## src/rtl/itlb_refill_walker.sv

```systemverilog
// iTLB miss walker: single-level linear page table read, then a one-cycle fill or page-fault pulse.
// Miss->mem_req 1 cycle, mem_ack->tlb_write/page_fault 1 cycle; optional WALKER_TIMEOUT_EN bounds the wait in REQ.
module itlb_refill_walker #(
  parameter int VA_W        = 32,
  parameter int PA_W        = 20,
  parameter int OFFSET_W    = 12,
  parameter int TIMEOUT_CYC = 64
) (
  input  logic                     clk,
  input  logic                     reset,
  input  logic                     tlb_miss,
  input  logic [VA_W-1:0]          miss_vaddr,
  input  logic [PA_W-1:0]          ptbr,
  output logic                     mem_req,
  output logic [PA_W-1:0]          mem_addr,
  input  logic                     mem_ack,
  input  logic [31:0]              mem_rdata,
  output logic                     tlb_write,
  output logic [PA_W-OFFSET_W-1:0] physical_page_num_mem,
  output logic                     page_fault,
  output logic [VA_W-1:0]          fault_vaddr,
  output logic                     busy
);

  localparam int VPN_W = VA_W - OFFSET_W;
  localparam int PPN_W = PA_W - OFFSET_W;

  typedef enum logic [2:0] {IDLE, REQ, FILL, FAULT, DRAIN} state_e;

  state_e            state_q, state_d;
  logic [PA_W-1:0]   pte_addr_q, pte_addr_d;
  logic [VA_W-1:0]   vaddr_q, vaddr_d;
  logic [PPN_W-1:0]  ppn_q, ppn_d;
  logic [VA_W-1:0]   fault_vaddr_q, fault_vaddr_d;
  logic [VPN_W+1:0]  pte_off;
  logic              unused_rdata;

`ifdef WALKER_TIMEOUT_EN
  logic [7:0]        cnt_q, cnt_d;
`endif

  // PTE index scaled by 4 bytes; the sum deliberately wraps at PA_W bits
  assign pte_off      = {miss_vaddr[VA_W-1:OFFSET_W], 2'b00};
  assign unused_rdata = ^mem_rdata[30:PPN_W];

  always_ff @(posedge clk) begin
    if (reset) begin
      state_q       <= IDLE;
      pte_addr_q    <= '0;
      vaddr_q       <= '0;
      ppn_q         <= '0;
      fault_vaddr_q <= '0;
`ifdef WALKER_TIMEOUT_EN
      cnt_q         <= '0;
`endif
    end else begin
      state_q       <= state_d;
      pte_addr_q    <= pte_addr_d;
      vaddr_q       <= vaddr_d;
      ppn_q         <= ppn_d;
      fault_vaddr_q <= fault_vaddr_d;
`ifdef WALKER_TIMEOUT_EN
      cnt_q         <= cnt_d;
`endif
    end
  end

  always_comb begin
    state_d       = state_q;
    pte_addr_d    = pte_addr_q;
    vaddr_d       = vaddr_q;
    ppn_d         = ppn_q;
    fault_vaddr_d = fault_vaddr_q;
`ifdef WALKER_TIMEOUT_EN
    cnt_d         = cnt_q;
`endif
    mem_req       = 1'b0;
    tlb_write     = 1'b0;
    page_fault    = 1'b0;
    case (state_q)
      IDLE: begin
        if (tlb_miss) begin
          vaddr_d    = miss_vaddr;
          pte_addr_d = ptbr + pte_off[PA_W-1:0];
          state_d    = REQ;
`ifdef WALKER_TIMEOUT_EN
          cnt_d      = '0;
`endif
        end
      end
      REQ: begin
        mem_req = 1'b1;
        if (mem_ack) begin
          if (mem_rdata[31]) begin
            ppn_d   = mem_rdata[PPN_W-1:0];
            state_d = FILL;
          end else begin
            fault_vaddr_d = vaddr_q;
            state_d       = FAULT;
          end
        end
`ifdef WALKER_TIMEOUT_EN
        else if (cnt_q == 8'(TIMEOUT_CYC - 1)) begin
          fault_vaddr_d = vaddr_q;
          state_d       = FAULT;
        end else begin
          cnt_d = cnt_q + 8'd1;
        end
`endif
      end
      FILL: begin
        tlb_write = 1'b1;
        state_d   = DRAIN;
      end
      FAULT: begin
        page_fault = 1'b1;
        state_d    = DRAIN;
      end
      DRAIN:   state_d = IDLE;
      default: state_d = IDLE;
    endcase
  end

  assign mem_addr              = pte_addr_q;
  assign physical_page_num_mem = ppn_q;
  assign fault_vaddr           = fault_vaddr_q;
  assign busy                  = (state_q != IDLE);

endmodule

```

## config.mk

```make
export PLATFORM = asap7
export DESIGN_NAME = itlb_refill_walker
export DESIGN_NICKNAME = d
export VERILOG_FILES = /design/src/rtl/itlb_refill_walker.sv
export SDC_FILE = /design/constraint.sdc
export NUM_CORES = 1
export LEC_CHECK = 0
export ABC_AREA = 1
export BUFFER_PORTS_ARGS = -buffer_cell BUFx4_ASAP7_75t_R
export CAP_MARGIN = 10
export CORE_ASPECT_RATIO = 1.75
export CORE_MARGIN = 2.5
export CORE_UTILIZATION = 40
export CORNER = TC
export DETAILED_ROUTE_END_ITERATION = 12
export HOLD_SLACK_MARGIN = 5.0
export PLACE_DENSITY_LB_ADDON = 0.08
export SYNTH_ARGS = -nofsm -noshare
export SYNTH_HDL_FRONTEND = slang
export SYNTH_SLANG_ARGS = --single-unit
```

## constraint.sdc

```tcl
# times in ps, capacitances in fF
create_clock -name clk -period 366 [get_ports clk]
set_input_delay 18.3 -clock clk [delete_from_list [all_inputs] [get_ports clk]]
set_output_delay 18.3 -clock clk [all_outputs]
set_load 1 [all_outputs]
```

==> qor.yml, run 1 <==
cts:
  cts_buffers: 9
  cts_resized: 0
  cts_setup_buffers: 0
  htreeDepth: 3
  cts_hold_buf: 48
  clk_latency_ps: 65
  cts.clk_slew.worst_paths_ps: 26
  cts_sinks: 95
  cts_buffer_depth: 2
  clockRootBuffer: "BUFx4"
  cts_tree: "built"
pwr:
  p_int_mw: 0.531
  clkPwrFrac: 0.219
  p_comb_frac: 0.302
  switching_share: 0.289
  switchingPower_mw: 0.215
  seqPwrFrac: 0.479
  peakVddDrop_uv: 3210
  p_leak_nw: 84.7
  power_density_nw_per_um2: 8040
sta:
  final-hold-violation-count: 0
  slew_headroom: 0.694
  finalWorstSetupSlack_ps: 64.3
  setup_viol: 0
  max_freq_mhz: 3310
  fin_skew_ps: 3.92
  rsz0062_at_grt: "false"
  tns_ps: 0
  drv_slew: 0
  worst_pin_slew_ps: 98.0
  finalCritPeriodShare: 0.824
  period_minus_slack_ps: 302
finish:
  final-instance-count-excl-fill: 875
  nFillCells: 948
  multiInputGateArea_um2: 37.0
  final_nets: 831
  layout_commonest_cell: "BUFx4"
  drive_gt1_frac: 0.502
  seq_area_um2: 27.7
  antenna_cells: 0
  syn_to_final_growth_pct: 30.8
  final_cell_mix: "BUFx4, DFFHQNx1, INVx1"
logic_synthesis:
  synth_xor_area_frac: 0.0658
  synth_top_area_share: 0.390
  synth-compound-area-share: 0.261
  yosys.area.top_type: "DFFHQNx1"
  synth-adder-area-share: 0.00658
  yosys_warnings: 1
  syn_nets: 646
  seq_area_frac_synth: 0.390
  async_flop_share: 0
  synth_area_leaders: "DFFHQNx1, OA211x2, NAND2x1"
  synth_ff_type: "DFFHQNx1"
  syn_avg_cell_area_um2: 0.127
  ys_types: 29
  synthSimpleGateAreaFrac: 0.189
  synth_area_um2: 70.9
  synth-seq-cells: 95
  synth_comb_area_leader: "compound AO/OA/AOI/OAI gates"
  syn_inst: 557
critical_path:
  worstPathArrival_ps: 364
  start_kind: "flop"
  worstPathRequired_ps: 428
  endpoint_kind: "flop"
  critPathKind: "flop to flop"
  cp_max_fo: 54
run_status:
  outcome: "complete, no violations"
die:
  ioPinCount: 152
  dieHeight_um: 22.6
  rows: 64
  die_area_um2: 341
  core_area_um2: 173
  start_util: 0.411
  die_x_um: 15.1
route:
  vias: 5227
  wl_per_cell_um: 1.96
  postRouteAntennaNets: 0
  dr.pass1.iters: 2
  dr.first_iter.drc_count: 41
  route.detailed.drc: 0
  vias_per_cell: 5.97
  wirelength_mm: 1.72
placed_design:
  finalWeightedCongestion: 0.518
  dpl.cell_count: 792
  dp_slack_ps: 77.0
  hpwl_mm: 1.36
  io_buffers: 128
global_route:
  grt_pass1_wl_mm: 2.67
  track_usage: 0.0611
  grt_start_max_net_pins: 57
  first_global_vias: 5163
  grt.overflow.total: 0
run:
  cap_violations: 0
worst_hold_path:
  holdCritPathClass: "input port to flop"
-- power groups by stage --
stage	registers, mW	clock network (mW)	logic (mW)
global route	0.359	0.179	0.239
global placement	0.370	0	0.214
detailed placement	0.371	0	0.216
CTS	0.358	0.168	0.225
finish	0.357	0.164	0.225
floorplan	0.369	0	0.151
-- path summary, 6_finish.rpt --
kind / from / cells after the start / slack (ps) / end
worst max-delay path: state_q[0] / 7 / 64 / fault_vaddr[19]
worst min-delay path: mem_rdata[3] / 3 / 9 / physical_page_num_mem[3]
worst max register to register: state_q[0] / 7 / 64 / fault_vaddr[19]
worst min register to register: mem_addr[3] / 1 / 54 / mem_addr[3]
-- critical path, stage by stage (launching register included) --
cell and delay, ps:
DFFHQNx1 60, INVx1 17, AND3x1 47, NAND2x2 20
NOR2x2 31, BUFx10 44, NAND2x1 15, OA211x2 38
-- flip-flops by register name, indices dropped and copies added (netlist names) --
| register | count |
|---|---|
| fault_vaddr | 32 |
| vaddr_q | 32 |
| mem_addr | 20 |
| physical_page_num_mem | 8 |
| state_q | 3 |
-- through the flow --
step	utilization	instance area, µm²	hold slack [ps]	power (mW)
after floorplan	-	70.9	21.1	0.520
after global placement	0.501	86.4	48.6	0.585
after detailed placement	0.501	86.4	49.6	0.586
after CTS	0.530	91.4	5.27	0.751
after global routing	0.538	92.8	5.43	0.776
final	0.538	92.8	9.36	0.746
-- per-layer routing --
metal | part of all wire | vias to the layer above | track usage | wire, µm
M6 | 0 | 0 | 0 | 0
M3 | 0.50 | 239 | 0.129 | 853
M2 | 0.35 | 2719 | 0.112 | 597
M5 | 0.062 | 0 | 0.0278 | 107
M7 | 0 | - | 0 | 0
M4 | 0.092 | 77 | 0.0270 | 158
M1 | - | 2192 | - | -
-- cells in the mapped netlist (9+ instances only) --
cell,number
AND2x2,16
INVx1,88
OA211x2,71
AO21x1,14
OA21x2,27
BUFx2,21
DFFHQNx1,95
OR2x2,9
NOR2x1,18
XOR2x2,21
OAI21x1,17
AOI21x1,34
NAND2x1,84
-- cell families (layout without fill, tap and decap cells) --
kind of cell / Yosys count / count (layout)
adder cells (fa/ha/maj): 3 / 3
AND/OR/NAND/NOR: 149 / 149
flip-flops: 95 / 95
buffers and inverters: 116 / 306
AO/OA/AOI/OAI: 165 / 165
XOR/XNOR: 29 / 29
-- final cells by class --
cell class | count | area share
repair buffers | 201 | 0.203
clock buffers | 16 | 0.0163
flip-flops and latches | 95 | 0.298
inverters | 89 | 0.0424
well taps | 128 | 0.0402
multi-input cells | 346 | 0.399
Power figures use the tool's default switching activity.
==> run 2: changes to the inputs <==
==> constraint.sdc (replaced) <==
# times in ps, capacitances in fF
create_clock -name clk -period 290 [get_ports clk]
set_input_delay 14.5 -clock clk [delete_from_list [all_inputs] [get_ports clk]]
set_output_delay 14.5 -clock clk [all_outputs]
set_load 1 [all_outputs]
==> run 2 against run 1 <==
Effect of this change: via count rose by 1.1%; power rose by 28%; register-to-register slack got worse by 42 ps; worst setup slack got worse by 42 ps; worst hold slack got worse by 0.85 ps; fmax rose by 13%; clock skew rose by 0.83 ps; wire length fell by 1.2%; critical path type unchanged; critical endpoint is now fault_vaddr[13]; largest cell class unchanged.
==> qor.yml, run 2 (synthesized netlist as in run 1, its figures left out) <==
run_status:
  outcome: "complete, no violations"
route:
  dr_wl_m4_um: 145
  dr.first_iter.drc_count: 58
  dr.pass1.iters: 2
  wl_per_cell_um: 1.89
  route.detailed.drc: 0
  postRouteAntennaNets: 0
  dr_wl_m3_um: 814
  vias: 5285
  wirelength_mm: 1.69
  vias_per_cell: 5.91
  wl_m2_um: 631
sta:
  slew_headroom: 0.666
  fin_skew_ps: 4.75
  worst_pin_slew_ps: 107
  finalCritPeriodShare: 0.923
  drv_slew: 0
  setup_viol: 0
  max_freq_mhz: 3740
  period_minus_slack_ps: 268
  whs_ps: 8.50
  tns_ps: 0
  final-hold-violation-count: 0
  rsz0062_at_grt: "false"
pwr:
  peakVddDrop_uv: 3930
  power_density_nw_per_um2: 10100
  switching_share: 0.293
  p_leak_nw: 86.1
  seqPwrFrac: 0.472
  p_int_mw: 0.675
  switchingPower_mw: 0.280
  p_comb_frac: 0.302
  clkPwrFrac: 0.226
run:
  cap_violations: 0
critical_path:
  worstPathArrival_ps: 329
  critPathKind: "flop to flop"
  cp_max_fo: 64
  r2r_cells: 7
  worstPathRequired_ps: 352
  endpoint_kind: "flop"
  start_kind: "flop"
placed_design:
  finalWeightedCongestion: 0.521
  postPlaceCellArea_um2: 86.4
  hpwl_mm: 1.32
  io_buffers: 128
cts:
  cts.clk_slew.worst_paths_ps: 28
  cts_tree: "built"
  clk_latency_ps: 65
  cts_buffers: 9
  htreeDepth: 3
  clockRootBuffer: "BUFx4"
  cts_sinks: 95
  cts_buffer_depth: 2
  cts_setup_buffers: 0
worst_hold_path:
  worst_hold_path.num_cells: 4
  holdCritPathClass: "input port to flop"
die:
  dieHeight_um: 22.6
  start_util: 0.411
  core_area_um2: 173
  rows: 64
  die_area_um2: 341
  ioPinCount: 152
  die_x_um: 15.1
global_route:
  first_global_vias: 5019
  grt.overflow.total: 0
  track_usage: 0.0593
  grt_start_max_net_pins: 65
  grt_pass1_wl_mm: 2.60
finish:
  final_cell_mix: "BUFx4, DFFHQNx1, INVx1, BUFx2, NAND2x1"
  syn_to_final_growth_pct: 33.0
  drive_gt1_frac: 0.516
  fin_area_um2: 94.3
  antenna_cells: 0
  layout_commonest_cell: "BUFx4"
  final_nets: 851
  nFillCells: 935
## run 2: changes by cell type in the layout (fill, tap and decap cells not counted), sizes merged
cell | previous run | this run
BUF | 217 | 235
INV | 89 | 91
## run 2: final cells by class
class	instances	area [µm²]	share of cell area
Inverter	89	3.94	0.0417
Multi-Input combinational cell	346	37.1	0.393
Clock buffer	14	1.46	0.0155
Timing Repair Buffer	221	20.3	0.215
Clock inverter	2	0.146	0.00155
Tap cell	128	3.73	0.0396
Sequential cell	95	27.7	0.294
## run 2: repair_timing
item | CTS | global route
hold buffers | 81 | 5
endpoints found under the setup margin | 0 | 5
gates resized for setup | 0 | 1
hold endpoints to repair | 53 | 5
## run 2: final timing paths
path / slack, ps / endpoint / startpoint
worst max register to register: 22 / fault_vaddr[13] / state_q[0]
worst min-delay path: 9 / mem_addr[3] / ptbr[3]
worst min register to register: 53 / mem_addr[3] / mem_addr[3]
worst max-delay path: 22 / fault_vaddr[13] / state_q[0]
## run 2: per-stage QoR
| step | power (mW) | cells | util | worst slack (ps) |
|---|---|---|---|---|
| after floorplan | 0.656 | 557 | - | 48.6 |
| after global placement | 0.737 | 793 | 0.501 | 21.4 |
| after detailed placement | 0.739 | 793 | 0.501 | 20.0 |
| after CTS | 0.962 | 890 | 0.544 | 25.3 |
| after global routing | 0.990 | 895 | 0.546 | 8.28 |
| final | 0.955 | 895 | 0.546 | 22.3 |
## run 2: metal layers
layer  vias to the layer above  GRT usage
M1                        2233          -
M2                        2765      0.115
M3                         213      0.121
M4                          72     0.0264
M5                           2     0.0262
M6                           0          0
M7                           -          0
## run 2: worst max-delay path: stages (launching register included)
cell and delay, ps:
DFFHQNx1 60, INVx1 17, AND3x2 41, NAND2x2 16, NOR2x2 12, BUFx10 36
NAND2x1 15, OA211x2 39
## run 2: power by group through the flow
| stage | Clock, mW | Sequential, mW | Combinational [mW] |
|---|---|---|---|
| finish | 0.216 | 0.451 | 0.289 |
| global route | 0.233 | 0.453 | 0.304 |
| CTS | 0.220 | 0.451 | 0.291 |
| detailed placement | 0 | 0.468 | 0.271 |
| global placement | 0 | 0.467 | 0.270 |
| floorplan | 0 | 0.466 | 0.190 |
==> run 3: changes to the inputs <==
--- a/config.mk
+++ b/config.mk
@@ -15,6 +15,7 @@
 export DETAILED_ROUTE_END_ITERATION = 12
 export HOLD_SLACK_MARGIN = 5.0
 export PLACE_DENSITY_LB_ADDON = 0.08
+export SKIP_CTS_REPAIR_TIMING = 1
 export SYNTH_ARGS = -nofsm -noshare
 export SYNTH_HDL_FRONTEND = slang
 export SYNTH_SLANG_ARGS = --single-unit
==> constraint.sdc (replaced) <==
# times in ps, capacitances in fF
create_clock -name clk -period 260 [get_ports clk]
set_input_delay 13 -clock clk [delete_from_list [all_inputs] [get_ports clk]]
set_output_delay 13 -clock clk [all_outputs]
set_load 1 [all_outputs]
==> run 3 against run 2 <==
Effect of this change: via count is 1.9% higher; fmax is 7.3% higher; sequential share of layout area is 0.44 points lower; worst hold slack worse by 1.4 ps; utilization is 0.83 points higher; flip-flop and latch count stayed put; clock power is 50% higher; critical path type unchanged.
==> qor.yml, run 3 (synthesized netlist as in run 1, its figures left out) <==
run_status:
  outcome: "complete, no violations"
global_route:
  grt_start_max_net_pins: 50
  grt_pass1_wl_mm: 2.55
  first_global_vias: 4876
  grt.overflow.total: 0
  track_usage: 0.0591
finish:
  drive_gt1_frac: 0.521
  final_cell_mix: "BUFx4, DFFHQNx1, BUFx2"
  fin_area_um2: 95.8
  layout_commonest_cell: "BUFx4"
  final-instance-count-excl-fill: 901
  final_nets: 857
  antenna_cells: 0
  syn_to_final_growth_pct: 35.0
  final_core_util: 0.555
sta:
  setup_viol: 0
  worst_pin_slew_ps: 77.5
  slew_headroom: 0.758
  max_freq_mhz: 4010
  finalWorstSetupSlack_ps: 10.6
  finalCritPeriodShare: 0.959
  fin_skew_ps: 3.67
  period_minus_slack_ps: 249
  final-hold-violation-count: 0
  rsz0062_at_grt: "false"
  tns_ps: 0
  drv_slew: 0
route:
  vias: 5387
  vias_per_cell: 5.98
  postRouteAntennaNets: 0
  route.detailed.drc: 0
  dr.first_iter.drc_count: 53
  dr.pass1.iters: 3
  wirelength_mm: 1.73
  wl_per_cell_um: 1.92
critical_path:
  worstPathRequired_ps: 316
  crit_buf_inv: 2
  worstPathArrival_ps: 305
  slowest_delay_ps: 68
  slowest_stage: "DFFHQNx1"
  endpoint_kind: "flop"
  cp_cell_sequence: "AND3x1 > AND2x4 > BUFx3 > OA21x2 > OA21x2 > BUFx2"
  cp_max_fo: 16
  cp_top_family: "flip-flops"
  crit_top_cell: "OA21x2"
  critPathKind: "flop to flop"
  start_kind: "flop"
placed_design:
  hpwl_mm: 1.34
  dp_slack_ps: -3.48
  finalWeightedCongestion: 0.509
  postPlaceCellArea_um2: 86.9
  io_buffers: 128
  dpl.cell_count: 797
pwr:
  power_density_nw_per_um2: 12100
  p_leak_nw: 88.5
  peakVddDrop_uv: 5670
cts:
  cts_tree: "built"
  cts_buffer_depth: 2
  clk_latency_ps: 65
  cts_buffers: 9
  cts.clk_slew.worst_paths_ps: 28
  htreeDepth: 3
  cts_sinks: 95
  clockRootBuffer: "BUFx4"
run:
  cap_violations: 0
die:
  die_x_um: 15.1
  rows: 64
  core_area_um2: 173
  ioPinCount: 152
  start_util: 0.411
  dieHeight_um: 22.6
  die_area_um2: 341
worst_hold_path:
  holdCritPathClass: "input port to flop"
-- run 3: cell count changes in the layout (fill, tap and decap cells not counted) --
| cell | delta |
|---|---|
| BUFx4f | -4 |
| BUFx2 | +2 |
| BUFx24 | +2 |
| NAND2x2 | +1 |
| NAND2x1 | -1 |
| BUFx6f | -1 |
| BUFx3 | +4 |
| BUFx10 | +3 |
-- run 3: path summary, 6_finish.rpt --
| path | to | slack, ps | startpoint | cells past startpoint |
|---|---|---|---|---|
| max | mem_addr[1] | 11 | state_q[2] | 6 |
| min | mem_addr[3] | 7 | ptbr[3] | 4 |
| max reg2reg | mem_addr[1] | 11 | state_q[2] | 6 |
| min reg2reg | mem_addr[3] | 53 | mem_addr[3] | 1 |
-- run 3: metal layers --
layer | up-vias | track usage | wire length [µm]
M7 | - | 0 | 0
M4 | 72 | 0.0267 | 142
M2 | 2849 | 0.113 | 621
M6 | 0 | 0 | 0
M3 | 219 | 0.118 | 873
M1 | 2245 | - | -
M5 | 2 | 0.0297 | 95
-- run 3: where the power goes --
part,switching (mW),internal (mW)
sequential,0.0207,0.483
clock,0.148,0.178
combinational,0.150,0.176
total,0.319,0.837
-- run 3: final cells by class --
| cell class | count | area, µm² |
|---|---|---|
| Clock inverter | 2 | 0.146 |
| Multi-Input combinational cell | 346 | 37.1 |
| Clock buffer | 14 | 2.27 |
| Timing Repair Buffer | 227 | 20.8 |
| Tap cell | 128 | 3.73 |
| Inverter | 89 | 3.94 |
| Sequential cell | 95 | 27.7 |
| Fill cell | 953 | 76.9 |
-- run 3: worst register-to-register path: stages (launching register included) --
cell      delay, ps
DFFHQNx1         68
AND3x1           37
AND2x4           24
BUFx3            35
OA21x2           39
OA21x2           21
BUFx2            17
-- run 3: stage by stage --
step / hold WS (ps) / total power, mW
after floorplan: 15.8 / 0.732
after global placement: 43.3 / 0.826
after detailed placement: 43.8 / 0.828
after CTS: -32.4 / 1.14
after global routing: 5.28 / 1.19
final: 7.14 / 1.16
